$ cat src/rtl/bnn_pkg.sv
// Shared types and elaboration-time width helpers for the rolled BNN classifier.
package bnn_pkg;

  typedef enum logic [1:0] {
    IDLE,
    HIDDEN,
    CLASS,
    DONE
  } state_t;

  // Signed accumulator width for one hidden neuron; wide enough for +/- FEAT_CNT full-scale features.
  function automatic int unsigned acc_width(input int unsigned feat_bits, input int unsigned feat_cnt);
    return feat_bits + $clog2(feat_cnt) + 2;
  endfunction

  // Width of a class agreement score in the range 0..hidden_cnt.
  function automatic int unsigned score_width(input int unsigned hidden_cnt);
    return $clog2(hidden_cnt + 1);
  endfunction

  function automatic int unsigned ceil_div(input int unsigned a, input int unsigned b);
    return (a + b - 1) / b;
  endfunction

endpackage

$ cat src/rtl/bnn_neuron_chunk.sv
// Combinational evaluation of PAR binary hidden neurons against the latched feature vector.
module bnn_neuron_chunk
  import bnn_pkg::*;
#(
  parameter int unsigned FEAT_CNT  = 12,
  parameter int unsigned FEAT_BITS = 4,
  parameter int unsigned PAR       = 8
) (
  input  logic [FEAT_CNT*FEAT_BITS-1:0] features_i,
  input  logic [PAR*FEAT_CNT-1:0]       weights_i,
  input  logic [PAR-1:0]                mask_i,
  output logic [PAR-1:0]                hid_o
);

  localparam int unsigned AW = acc_width(FEAT_BITS, FEAT_CNT);

  logic signed [AW-1:0] acc;
  logic signed [AW-1:0] x;

  // Signed sum of +/- features per neuron; a neuron fires when its sum is non-negative.
  always_comb begin
    hid_o = '0;
    acc   = '0;
    x     = '0;
    for (int unsigned p = 0; p < PAR; p++) begin
      acc = '0;
      for (int unsigned f = 0; f < FEAT_CNT; f++) begin
        x = AW'(features_i[f*FEAT_BITS +: FEAT_BITS]);
        if (weights_i[p*FEAT_CNT + f]) acc = acc + x;
        else                           acc = acc - x;
      end
      hid_o[p] = mask_i[p] & ~acc[AW-1];
    end
  end

endmodule

$ cat src/rtl/bnn_roll_stream.sv
// Rolled two-layer BNN classifier with valid/ready streams and PAR hidden neurons per cycle.
module bnn_roll_stream
  import bnn_pkg::*;
#(
  parameter int unsigned FEAT_CNT   = 12,
  parameter int unsigned FEAT_BITS  = 4,
  parameter int unsigned HIDDEN_CNT = 40,
  parameter int unsigned CLASS_CNT  = 6,
  parameter int unsigned PAR        = 8,
  parameter logic [FEAT_CNT*HIDDEN_CNT-1:0]  Weights0 = '0,
  parameter logic [HIDDEN_CNT*CLASS_CNT-1:0] Weights1 = '0
) (
  input  logic                             clk,
  input  logic                             rst,
  input  logic                             in_valid,
  output logic                             in_ready,
  input  logic [FEAT_CNT*FEAT_BITS-1:0]    features,
  output logic                             out_valid,
  input  logic                             out_ready,
  output logic [$clog2(CLASS_CNT)-1:0]     prediction,
  output logic                             busy
);

  localparam int unsigned NH    = ceil_div(HIDDEN_CNT, PAR);
  localparam int unsigned CHW   = (NH > 1) ? $clog2(NH) : 1;
  localparam int unsigned CLW   = $clog2(CLASS_CNT);
  localparam int unsigned SW    = score_width(HIDDEN_CNT);
  localparam int unsigned HPAD  = NH * PAR;
  localparam int unsigned WSL   = PAR * FEAT_CNT;
  localparam int unsigned W0PW  = HPAD * FEAT_CNT;
  // Zero-padded so the last partial chunk can use a full-width slice; padded neurons are masked off.
  localparam logic [W0PW-1:0] W0_PAD = W0PW'(Weights0);

  state_t                          state_q;
  logic [FEAT_CNT*FEAT_BITS-1:0]   feat_q;
  logic [HPAD-1:0]                 hid_q;
  logic [CHW-1:0]                  chunk_q;
  logic [CLW-1:0]                  cls_q;
  logic [SW-1:0]                   max_q;
  logic [CLW-1:0]                  best_q;
  logic                            out_valid_q;
  logic [CLW-1:0]                  pred_q;

  logic [31:0]                     chunk_idx;
  logic [31:0]                     cls_idx;
  logic [WSL-1:0]                  w_slice;
  logic [PAR-1:0]                  mask;
  logic [PAR-1:0]                  chunk_hid;
  logic [HPAD-1:0]                 hid_d;
  logic [HIDDEN_CNT-1:0]           row;
  logic [HIDDEN_CNT-1:0]           agree;
  logic [SW-1:0]                   score;
  logic                            take;
  logic                            accept;

  assign chunk_idx  = 32'(chunk_q);
  assign cls_idx    = 32'(cls_q);
  assign in_ready   = (state_q == IDLE) || ((state_q == DONE) && out_ready);
  assign accept     = in_valid && in_ready;
  assign busy       = (state_q == HIDDEN) || (state_q == CLASS);
  assign out_valid  = out_valid_q;
  assign prediction = pred_q;

  bnn_neuron_chunk #(
    .FEAT_CNT  (FEAT_CNT),
    .FEAT_BITS (FEAT_BITS),
    .PAR       (PAR)
  ) u_chunk (
    .features_i (feat_q),
    .weights_i  (w_slice),
    .mask_i     (mask),
    .hid_o      (chunk_hid)
  );

  // Select the current chunk's weights, mask neurons past HIDDEN_CNT, and merge results into the hidden vector.
  always_comb begin
    w_slice = W0_PAD[chunk_idx*WSL +: WSL];
    mask    = '0;
    for (int unsigned p = 0; p < PAR; p++) begin
      mask[p] = (chunk_idx*PAR + p) < HIDDEN_CNT;
    end
    hid_d = hid_q;
    hid_d[chunk_idx*PAR +: PAR] = (hid_q[chunk_idx*PAR +: PAR] & ~mask) | (chunk_hid & mask);
  end

  // XNOR-popcount score for the current class and strict-greater comparison against the running max.
  always_comb begin
    row   = Weights1[cls_idx*HIDDEN_CNT +: HIDDEN_CNT];
    agree = ~(hid_q[HIDDEN_CNT-1:0] ^ row);
    score = '0;
    for (int unsigned h = 0; h < HIDDEN_CNT; h++) begin
      score = score + SW'(agree[h]);
    end
    take = (cls_q == '0) || (score > max_q);
  end

  // Control FSM with registered handshake outputs, counters and argmax state.
  always_ff @(posedge clk) begin
    if (rst) begin
      state_q     <= IDLE;
      feat_q      <= '0;
      hid_q       <= '0;
      chunk_q     <= '0;
      cls_q       <= '0;
      max_q       <= '0;
      best_q      <= '0;
      out_valid_q <= 1'b0;
      pred_q      <= '0;
    end else begin
      case (state_q)
        IDLE: begin
          if (accept) begin
            feat_q  <= features;
            chunk_q <= '0;
            state_q <= HIDDEN;
          end
        end
        HIDDEN: begin
          hid_q <= hid_d;
          if (chunk_q == CHW'(NH - 1)) begin
            chunk_q <= '0;
            cls_q   <= '0;
            state_q <= CLASS;
          end else begin
            chunk_q <= chunk_q + 1'b1;
          end
        end
        CLASS: begin
          if (take) begin
            max_q  <= score;
            best_q <= cls_q;
          end
          if (cls_q == CLW'(CLASS_CNT - 1)) begin
            pred_q      <= take ? cls_q : best_q;
            out_valid_q <= 1'b1;
            cls_q       <= '0;
            state_q     <= DONE;
          end else begin
            cls_q <= cls_q + 1'b1;
          end
        end
        DONE: begin
          if (out_ready) begin
            out_valid_q <= 1'b0;
            if (in_valid) begin
              feat_q  <= features;
              chunk_q <= '0;
              state_q <= HIDDEN;
            end else begin
              state_q <= IDLE;
            end
          end
        end
        default: state_q <= IDLE;
      endcase
    end
  end

endmodule

$ cat config.mk
export PLATFORM = ihp-sg13g2
export DESIGN_NAME = bnn_roll_stream
export DESIGN_NICKNAME = d
export VERILOG_FILES = /design/src/rtl/bnn_pkg.sv /design/src/rtl/bnn_neuron_chunk.sv /design/src/rtl/bnn_roll_stream.sv
export SDC_FILE = /design/constraint.sdc
export NUM_CORES = 1
export LEC_CHECK = 0
export BUFFER_PORTS_ARGS = -buffer_cell sg13g2_buf_2
export CAP_MARGIN = 20
export CELL_PAD_IN_SITES_DETAIL_PLACEMENT = 0
export CELL_PAD_IN_SITES_GLOBAL_PLACEMENT = 1
export CORE_ASPECT_RATIO = 0.6
export CORE_MARGIN = 20
export CORE_UTILIZATION = 39
export DETAILED_ROUTE_END_ITERATION = 10
export MAX_ROUTING_LAYER = Metal4
export PLACE_DENSITY = 0.74
export SYNTH_ARGS = -nofsm -noshare
export SYNTH_HDL_FRONTEND = slang
export SYNTH_SLANG_ARGS = --single-unit
$ cat constraint.sdc
create_clock -name clk -period 1.3 [get_ports clk]
set_input_delay 0.065 -clock clk [delete_from_list [all_inputs] [get_ports clk]]
set_output_delay 0.065 -clock clk [all_outputs]
set_load 0.005 [all_outputs]
# Word-level counts from Yosys, hierarchy flattened
# Index checks and enable logic that the tools add are counted.
[op_classes]
bitwise_logic = 22
eq_ne = 10
mul = 2
n_addsub = 226
n_reduce_logical = 18
mux = 119
shift = 5
n_lt_le_gt_ge = 9
[op_table]
columns = ["cell", "n"]
rows = [
  ["$mux W10", 96],
  ["$add A10 B5 Y10", 88],
  ["$sub A10 B5 Y10", 88],
  ["$shiftx A480 B11 Y96 const A", 1],
  ["$shiftx A240 B10 Y40 const A", 1],
  ["$add A6 B1 Y6", 34],
  ["$mux W48", 3],
  ["$pmux W48 S2", 1],
  ["$lt A7 B6 Y1 const B", 7],
  ["$bwmux W40", 1],
  ["$not A40 Y40", 1],
  ["$shift A8 B34 Y40 const A", 1],
  ["$shiftx A40 B7 Y8", 1],
  ["$shiftx A8 B34 Y40", 1],
  ["$xor A40 B40 Y40", 1],
  ["$neg A6 Y34", 1],
  ["$add A6 B3 Y7 const B", 4],
  ["$mux W3", 7],
  ["$and A8 B8 Y8", 2],
  ["$add A6 B2 Y7 const B", 2],
  ["$reduce_and A4 Y1", 3],
  ["$pmux W3 S3", 1],
  ["$and A1 B1 Y1", 8],
  ["$mux W2", 4],
  ["other kinds (32)", 54],
]
[word_totals]
word_cells = 420
inputBits = 52
regBits = 109
out_inout_bits = 6

# Depth between registers and ports, before layout
# Gate-level depths: netlist of the first run.
[logic_depth]
depth_word = 46
mapped_depth = 9
mapped_depth_nobuf = 6

# Modules after synthesis
# A second synthesis of the first run with hierarchy kept.
[hier_totals]
hier_cells = 6527
area_unflattened_um2 = 70383.0
[by_module_without_submodules]
columns = ["module", "area_each_um2", "seq_area_each_um2", "n_inst", "cells_each"]
rows = [
  ["bnn_neuron_chunk", 56042.8, 0.0, 1, 5470],
  ["bnn_roll_stream", 14340.1, 5339.8, 1, 1057],
]

# Worst setup path after synthesis of the first run
# Ideal clock, no wire load.
[synth_timing]
path_kind = "flip-flop to flip-flop"
from = "register hid_q[11]"
to = "register max_q[4]"
path_slack_ns = -0.052
stages_incl_launch_ff = 8
path_buffers = 1
arrival_time_ns = 1.231
path_cell_list = "dfrbpq_1 > xor2_1 > xnor2_1 > mux2_2 > nand2b_1 > a221oi_1 > buf_4 > mux2_1"
[synth_via]
elab_chain_cells = 34
[synth_lines]
columns = ["item", "line_no", "text"]
rows = [
  ["start: declaration", "bnn_roll_stream.sv:36", "logic [HPAD-1:0] hid_q;"],
  ["start signal: assignment", "bnn_roll_stream.sv:119", "hid_q <= hid_d;"],
  ["$xor A40 B40 Y40 *", "bnn_roll_stream.sv:89", "agree = ~(hid_q[HIDDEN_CNT-1:0] ^ row);"],
  ["$not A40 Y40 *", "bnn_roll_stream.sv:89", ""],
  ["$add A6 B1 Y6 * (29 in a row)", "bnn_roll_stream.sv:92", "score = score + SW'(agree[h]);"],
  ["$gt A6 B6 Y1", "bnn_roll_stream.sv:94", "take = (cls_q == '0) || (score > max_q);"],
  ["$logic_or A1 B1 Y1", "bnn_roll_stream.sv:94", ""],
  ["$reduce_and A2 Y1 (no line)", "-", ""],
  ["end signal: assignment", "bnn_roll_stream.sv:130", "max_q <= score;"],
  ["end: declaration", "bnn_roll_stream.sv:39", "logic [SW-1:0] max_q;"],
]
# Mark *: on every way between the ends. The rest lies on a longest branch, timed or not.
# A chain may end at the register's enable or synchronous reset.

# Final worst setup path of the first run
# Same ends and word-level chain as after synthesis.

==> results of run 1 <==
[registers in the layout (all words and copies together), names as in the netlist]
name        cells
hid_q           5
chunk_q         3
max_q           3
out_valid       1
cls_q           3
prediction      3
feat_q         48
best_q          3
state_q         2
[worst register-to-register path, stage delays in order (launching register included)]
cell	delay [ps]
dfrbpq_2	190
xor2_1	130
xnor2_1	170
mux2_2	220
nand2b_1	90
a221oi_1	150
buf_2	160
mux2_1	170
[final cells by class]
cell class	instances	area [um^2]	share of cell area, %
inverter	10	54.43	0.5763
timing repair buffer	168	1813	19.19
tie	71	515.3	5.455
clock inverter	9	48.99	0.5186
sequential	71	3482	36.86
multi-input combinational	298	2740	29.00
clock buffer	23	792.9	8.394
[worst max-delay path by stage]
stage | to | slack (ps)
CTS | max_q[4] | -100
global route | max_q[3] | -190
floorplan | max_q[4] | -30
global placement | max_q[3] | -90
detailed placement | max_q[4] | -140
finish | max_q[4] | -100
[per-layer routing]
metal | GRT usage, % | vias up | part of all wire [%]
Metal3 | 11.43 | 22 | 50
Metal1 | - | 1841 | -
Metal5 | - | - | 0
Metal4 | 0 | 0 | 0.49
Metal2 | 14.45 | 1462 | 50
[cells in the final DEF, fill, tap and decap left out, types with 2 or more instances in the layout]
cell	n
a21o_1	5
a21oi_1	64
a221oi_1	3
a22oi_1	2
and2_1	8
and4_1	3
buf_1	57
buf_16	16
buf_2	65
buf_4	2
buf_8	2
dfrbpq_1	69
dfrbpq_2	2
dlygate4sd3_1	49
inv_1	19
mux2_1	5
mux2_2	3
nand2_1	111
nand2b_1	4
nand3_1	9
nand3b_1	4
nand4_1	6
nor2_1	15
nor2b_1	8
nor3_1	11
nor4_1	13
nor4_2	2
o21ai_1	8
or2_1	2
tiehi	71
xnor2_1	3
xor2_1	4
[cells by family after synthesis]
| kind of cell | count (synthesis) |
|---|---|
| other | 1 |
| buffers and inverters | 34 |
| multiplexers | 8 |
| flip-flops | 71 |
| AO/OA/AOI/OAI | 83 |
| XOR/XNOR | 7 |
| AND/OR/NAND/NOR | 200 |
[per-stage QoR]
stage                     utilization, %  setup WS [ps]  area, um^2  setup TNS, ps
final                              60.36         -101.1        9446         -447.3
after global routing               60.36         -186.5        9446          -1275
after CTS                          60.19         -96.41        9419         -384.2
after detailed placement           49.54         -143.1        7753         -723.0
after global placement             49.54         -92.78        7753         -375.2
after floorplan                        -         -34.57        6953         -103.6
[power breakdown]
group	internal, uW	switching, uW
Clock	1910	790
Sequential	3060	29.6
Combinational	206	186
[repair_timing]
| action | CTS | global route |
|---|---|---|
| gates resized for setup | 1 | 3 |
| hold endpoints to repair | 50 | 0 |
| pin swaps | 8 | 2 |
| setup endpoints to repair | 9 | 15 |
| setup buffers | 3 | 0 |
| hold buffers | 49 | 0 |
==> reports/results.tsv, run 1 <==
metric	value	unit
Post-Layout Cell Count	650	
hold_ws	64.62	ps
Mapped Area	0.006441	mm^2
Clock Skew	5.649	ps
critical path, cell by cell	xor2_1, xnor2_1, mux2_2, nand2b_1, a221oi_1, buf_2, mux2_1	
Power, Total	6186	uW
final hold vios	0	
Unique masters post-synth	31	
Least-Margin Pin Slew	225.1	ps
CP Launch Type	flop	
Reg clk slew, reported paths	30	ps
drc violations	0	
CTS root buf	buf_8	
R2R Path End	max_q[4]	
Final period util	107.8	%
CTS Sinks	71	
Max stage delay cell, worst path	mux2_2	
Compound-Gate Fraction of Synth Area	12.28	%
largest net degree at the start of global routing	17	
Die X	205.9	um
Hold Path Class	primary input to flop	
CP endpoint kind	flop	
register area share after synthesis	54.00	%
Clock Tree Buf Depth	2	
CTS Buf Count	17	
Tmin final	1401	ps
r2r worst-path depth	7	
mux cell area share after synthesis	2.338	%
r2r setup slk	-100	ps
row count	25	
Total Routing Usage GR	8.882	%
Lkg Pwr	0.4480	uW
vias	3325	
Starting Density	41.16	%
Setup CP Type	flop to flop	
largest family of logic cells by synthesized area	simple AND/OR/NAND/NOR gates	
Die H	139.5	um
RSZ-0062 raised after global routing	true	
Post-Synthesis Cells	404	
WHS Endpoint	state_q[1]	
post-synth top area share	54.00	%
Routed Metal2 length	6.522	mm
outcome	finished with violations	
Tapcell Cnt	0	
initial antenna violation count	0	
hold_sp	out_ready	
1st-iter DRT viols	126	
Final HPWL DP	9.935	mm
CTS tree	done	
CORE AREA	0.01565	mm^2
Post-synth top flop	dfrbpq_1	
CP Launch Point	hid_q[11]	
crit path buf inv count	1	
maxcap violations	0	
Metal4 WL	65	um
fraction of layout cells with a size suffix above 1	14.62	%
Worst path max stage delay	220	ps
dominant cells by area after synthesis	dfrbpq_1 54%, nand2_1 13%, a21oi_1 9.2%	
H-tree Lvls	4	
synthesized flop and latch total	71	
Slew HR	91.02	%
Max rail drop VDD	8.405	mV
DIE AREA	0.02873	mm^2
placed cells	566	
post-route ant nets	0	
Area Growth Syn to Fin	46.65	%
fillers	849	
critical path arrival	1580	ps
synthesized-area fraction occupied by xor and xnor cells	1.577	%
worst-skew pair later-pin latency	290	ps
Max FO, Critical Path	6	
aggregate global routing overflow	0	
hold-critical path depth	4	
max-fanout violation count	1	
Worst path depth	7	
Max Clock Freq	0.7137	GHz
synth warn	1	
failing checks	max-fanout violations, negative setup slack	
vias in the first global route	3610	
routed wl Metal3	6.551	mm
Yosys top cell by area	dfrbpq_1	
final setup violating endpoints	8	
port bufs	57	
routed len/inst	20.21	um
pwr dens	654.9	mW/mm^2
# diodes	0	
synth cell count leaders	111 x nand2_1, 71 x dfrbpq_1, 65 x a21oi_1, 19 x buf_1	
CP Data Required Time	1480	ps
num ports	58	
final net count	689	
Simple-Gate Fraction of Synth Area	25.92	%
most frequent cell after synthesis	nand2_1	
Top Family by Delay on Critical Path	multiplexers	
Routed WL	13.14	mm
drt via density	5.115	
worst setup margin	-101.1	ps
global-route wire length before repair	21.09	mm
gp weighted congestion	0.6360	
Final Max Slew Viols	0	
drt pass-1 iters	4	
Worst R2R Start	hid_q[11]	
Syn Area/Cell	15.94	um^2
Note: power is estimated with default switching activity, not from simulation.
==> inputs of run 2 (changes only) <==
--- a/config.mk
+++ b/config.mk
@@ -15,6 +15,7 @@
 export DETAILED_ROUTE_END_ITERATION = 10
 export MAX_ROUTING_LAYER = Metal4
 export PLACE_DENSITY = 0.74
+export REMOVE_ABC_BUFFERS = 1
 export SYNTH_ARGS = -nofsm -noshare
 export SYNTH_HDL_FRONTEND = slang
 export SYNTH_SLANG_ARGS = --single-unit
==> run 2 against run 1 <==
Net effect:
- the run still ends with max-fanout violations, negative setup slack unresolved
- first-iteration DRC count grew 8.7%
- design area grew 0.48%
- final cell count shrank 1.1%
- register-to-register slack gained 30 ps
- setup slack gained 34 ps
- clock power shrank 3%
- global-route usage is essentially flat
- wire length grew 0.81%
- total power shrank 1.3%
- utilization grew 0.29 points
- highest routed layer unchanged
==> reports/results.tsv, run 2 (synthesis results as in run 1) <==
metric	value	unit
failing checks	max-fanout violations, negative setup slack	
sequential share of power	50.7	%
most frequent cells in the layout	111 x nand2_1, 71 x tiehi, 67 x dfrbpq_1	
Comb pwr share	6.5	%
drc violations	0	
hold_ws	71.70	ps
outcome	finished with violations	
final net count	688	
R2R Path End	max_q[5]	
CP endpoint kind	flop	
Routed WL	13.25	mm
CORE AREA	0.01565	mm^2
sw frac	15.88	%
Area Growth Syn to Fin	47.35	%
RSZ-0062 raised after global routing	true	
worst-skew pair later-pin latency	300	ps
Final period util	105.2	%
Least-Margin Pin Slew	256.8	ps
Final HPWL DP	9.910	mm
row count	25	
Max rail drop VDD	16.47	mV
Slew HR	89.76	%
initial antenna violation count	0	
Power, Total	6105	uW
Top Metal Used	Metal4	
num ports	58	
fraction of layout cells with a size suffix above 1	16.33	%
Clock Tree Buf Depth	2	
CP Launch Type	flop	
vias in the first global route	3556	
CTS root buf	buf_8	
CTS Buf Count	17	
Biggest register	feat_q	
Max FO, Critical Path	6	
worst setup margin	-67.59	ps
Setup crit end	max_q[5]	
Reg clk slew, reported paths	30	ps
r2r worst-path depth	8	
CP Launch Point	hid_q[11]	
post-route ant nets	0	
Hold Path Class	primary input to flop	
Tapcell Cnt	0	
Clock power frac	42.7	%
maxcap violations	0	
aggregate global routing overflow	0	
Switch Pwr	969.6	uW
# diodes	0	
max FFs per register	48	
leading cell type in the layout, fill and taps excluded	nand2_1	
CP Data Required Time	1470	ps
Setup CP Type	flop to flop	
Tmin final	1368	ps
Die H	139.5	um
drt via density	5.170	
Post-DP Area	0.007737	mm^2
design area	0.009491	mm^2
final hold vios	0	
CTS Sinks	71	
Routed Metal2 length	6.784	mm
port bufs	57	
gp weighted congestion	0.6130	
Worst R2R Start	hid_q[11]	
max-fanout violation count	1	
1st-iter DRT viols	137	
Final Max Slew Viols	0	
largest net degree at the start of global routing	17	
Die X	205.9	um
DIE AREA	0.02873	mm^2
Largest regs	feat_q (48), hid_q (5)	
critical path arrival	1540	ps
pwr dens	643.3	mW/mm^2
Internal	5135	uW
r2r setup slk	-70	ps
Max Clock Freq	0.7312	GHz
routed wl Metal3	6.278	mm
final setup violating endpoints	6	
routed len/inst	20.60	um
global-route wire length before repair	21.03	mm
vias	3324	
Total Routing Usage GR	8.844	%
H-tree Lvls	4	
drt pass-1 iters	4	
CTS tree	done	
Metal4 WL	183	um
Starting Density	41.16	%
Clock Skew	7.197	ps
Lkg Pwr	0.4511	uW
## run 2: cell count changes in the layout (fill, tap and decap cells not counted), sizes merged
cell and delta:
buf -7
## run 2: per-stage QoR
step,instances,TNS [ps],util [%],setup WS (ps)
5_1_grt,643,-738.5,60.65,-134.1
3_5_place_dp,564,-412.6,49.44,-85.15
6_report,643,-210.5,60.65,-67.59
3_3_place_gp,564,-144.3,49.44,-47.44
4_1_cts,641,-309.9,59.91,-70.18
2_1_floorplan,450,-7719,-,-166.7
## run 2: cell type report
cell class / count / area, um^2
Clock inverter: 9 / 48.99
Inverter: 10 / 54.43
Tie cell: 71 / 515.3
Sequential cell: 71 / 3485
Fill cell: 824 / 6158
Clock buffer: 17 / 749.3
Timing Repair Buffer: 167 / 1823
Multi-Input combinational cell: 298 / 2814
## run 2: repair_timing
item	4_1_cts	5_1_grt
hold buffers	49	0
pin swaps	9	15
setup buffers	2	5
hold endpoints to repair	49	0
endpoints found under the setup margin	10	19
gates resized for setup	4	12
## run 2: power groups by stage
stage / combinational, uW / clock [uW] / sequential (uW)
after global routing: 447 / 2740 / 3100
after detailed placement: 296 / 0 / 3120
after CTS: 388 / 2650 / 3090
final: 398 / 2610 / 3100
after floorplan: 142 / 0 / 3110
after global placement: 291 / 0 / 3120
## run 2: how the worst min path moves through the flow
stage	start	end	depth (start not counted)	slack [ps]
floorplan	rst	chunk_q[1]	1	120
global placement	features[23]	feat_q[23]	3	240
detailed placement	features[20]	feat_q[20]	3	240
CTS	out_ready	out_valid	4	30
global route	out_ready	state_q[1]	4	70
finish	out_ready	state_q[1]	4	70
## run 2: layer usage
metal / global-route usage (%) / vias up
Metal2: 15.07 / 1456
Metal4: 0 / 0
Metal5: - / -
Metal3: 10.85 / 29
Metal1: - / 1839
## run 2: critical path: stages (launching register included)
cell and delay, ps:
dfrbpq_2 190, buf_2 100, a21o_1 130, nand4_1 140, nand4_1 100, nand4_1 120, a221oi_1 160, buf_2 150
mux2_1 170
==> inputs of run 3 (changes only) <==
--- a/config.mk
+++ b/config.mk
@@ -9,7 +9,7 @@
 export CAP_MARGIN = 20
 export CELL_PAD_IN_SITES_DETAIL_PLACEMENT = 0
 export CELL_PAD_IN_SITES_GLOBAL_PLACEMENT = 1
-export CORE_ASPECT_RATIO = 0.6
+export CORE_ASPECT_RATIO = 1.1
 export CORE_MARGIN = 20
 export CORE_UTILIZATION = 39
 export DETAILED_ROUTE_END_ITERATION = 10
==> run 3 against run 2 <==
Net effect:
- the run still ends with max-fanout violations, negative setup slack unresolved
- non-clock buffer count up 12
- design area down 2.8%
- final cell count up 1.9%
- wire length down 4.2%
- highest routed layer unchanged
==> reports/results.tsv, run 3 (synthesis results as in run 1) <==
metric	value	unit
Clock power frac	30.7	%
1st-iter DRT viols	105	
failing checks	max-fanout violations, negative setup slack	
CP Launch Type	flop	
pwr dens	546.7	mW/mm^2
Largest regs	feat_q (48), hid_q (5)	
Reg clk slew, reported paths	30	ps
Total Routing Usage GR	8.765	%
Top Family by Delay on Critical Path	multiplexers	
Tmin final	1425	ps
Tapcell Cnt	0	
max-fanout violation count	1	
R2R Path End	max_q[5]	
Comb pwr share	8.0	%
worst setup margin	-124.5	ps
num ports	58	
Max FO, Critical Path	5	
DIE AREA	0.02841	mm^2
flip-flop and latch area	0.003482	mm^2
vias	3327	
Internal	4227	uW
vias in the first global route	3535	
hold_ws	69.27	ps
Routed WL	12.70	mm
post-route ant nets	0	
Least-Margin Pin Slew	213.9	ps
CTS Sinks	71	
Power, Total	5041	uW
gp weighted congestion	0.6320	
routed len/inst	19.38	um
footprint of the multi-input gates	0.002778	mm^2
RSZ-0062 raised after global routing	true	
r2r setup slk	-120	ps
aggregate global routing overflow	0	
critical path arrival	1640	ps
H-tree Lvls	4	
CP Data Required Time	1520	ps
leading cell type in the layout, fill and taps excluded	nand2_1	
maxcap violations	0	
Max Clock Freq	0.7020	GHz
port bufs	57	
Worst R2R Start	hid_q[31]	
global-route wire length before repair	20.58	mm
Final HPWL DP	9.674	mm
Final period util	109.6	%
Worst path max stage delay	210	ps
critical path, cell by cell	xor2_1, xnor2_1, mux2_2, nand4_1, a221oi_1, buf_2, mux2_1	
Clock Tree Buf Depth	2	
# diodes	0	
hold-critical path depth	4	
fraction of layout cells with a size suffix above 1	15.11	%
Layout Utilization	58.85	%
Starting Density	41.11	%
sequential share of power	61.3	%
fillers	846	
Die X	162.5	um
final setup violating endpoints	6	
outcome	finished with violations	
Hold Path Class	primary input to flop	
CTS root buf	buf_4	
sw frac	16.14	%
CORE AREA	0.01567	mm^2
Biggest register	feat_q	
Clock Skew	11.20	ps
largest net degree at the start of global routing	17	
initial antenna violation count	0	
worst-skew pair later-pin latency	340	ps
Area Growth Syn to Fin	43.15	%
max FFs per register	48	
Switch Pwr	813.3	uW
row count	34	
Slew HR	91.47	%
WHS Endpoint	state_q[0]	
most frequent cells in the layout	111 x nand2_1, 71 x tiehi, 69 x dfrbpq_1	
final hold vios	0	
CP endpoint kind	flop	
r2r worst-path depth	7	
drc violations	0	
CTS Buf Count	17	
hold_sp	in_valid	
Max stage delay cell, worst path	a221oi_1	
Setup CP Type	flop to flop	
drt via density	5.079	
Die H	174.8	um
Lkg Pwr	0.4587	uW
Final Max Slew Viols	0	
crit path buf inv count	1	
final net count	700	
CTS tree	done	
drt pass-1 iters	4	
Max rail drop VDD	16.77	mV
## run 3: cell types whose count changed in the layout (fill, tap and decap cells not counted), sizes merged
| cell | delta |
|---|---|
| dlygate4sd3 | +1 |
| buf | +11 |
## run 3: timing repair
item                                    4_1_cts  5_1_grt
hold buffers                                 50        0
gates resized for setup                       3        6
setup buffers                                 6        5
pin swaps                                    10        9
endpoints found under the setup margin       11       14
endpoints found under the hold margin        53        0
## run 3: final cells by class
| cell class | instances | area share (%) |
|---|---|---|
| multi-input combinational | 298 | 30.13 |
| sequential | 71 | 37.76 |
| tie | 71 | 5.588 |
| clock inverter | 9 | 0.5313 |
| timing repair buffer | 179 | 21.15 |
| inverter | 10 | 0.5903 |
| clock buffer | 17 | 4.250 |
## run 3: power by group through the flow
stage                     clock network (uW)  logic [uW]  registers (uW)
after floorplan                            0         142            3110
after global placement                     0         299            3120
after detailed placement                   0         303            3120
after CTS                               1590         395            3090
after global routing                    1670         451            3090
final                                   1550         403            3090
## run 3: metrics by stage
step                instances  area [um^2]  TNS, ps  worst slack [ps]
floorplan                 450         6760    -7719            -166.7
global placement          570         7827   -318.6            -89.79
detailed placement        570         7827   -552.8            -136.0
CTS                       651         9136   -535.7            -120.6
global route              655         9221    -1486            -233.8
finish                    655         9221   -592.2            -124.5
## run 3: worst max path at each step
| stage | from | to | depth (start not counted) |
|---|---|---|---|
| floorplan | hid_q[11] | max_q[3] | 6 |
| global placement | hid_q[11] | max_q[5] | 7 |
| detailed placement | hid_q[11] | max_q[5] | 7 |
| CTS | hid_q[11] | max_q[5] | 8 |
| global route | hid_q[11] | max_q[5] | 8 |
| finish | hid_q[31] | max_q[5] | 7 |
## run 3: worst register-to-register path, delay by kind of cell (launching register included)
kind / cells / stage delay (ps)
mux: 2 / 330
flops: 1 / 190
buf+inv: 1 / 150
simple gates: 1 / 120
xor+xnor: 2 / 320
compound gates: 1 / 210
## run 3: per-layer routing
metal | global-route usage [%] | routed length (um) | vias to the layer above
Metal5 | - | 0 | -
Metal4 | 0 | 125 | 0
Metal2 | 16.75 | 7265 | 1439
Metal1 | - | - | 1859
Metal3 | 9.369 | 5304 | 29
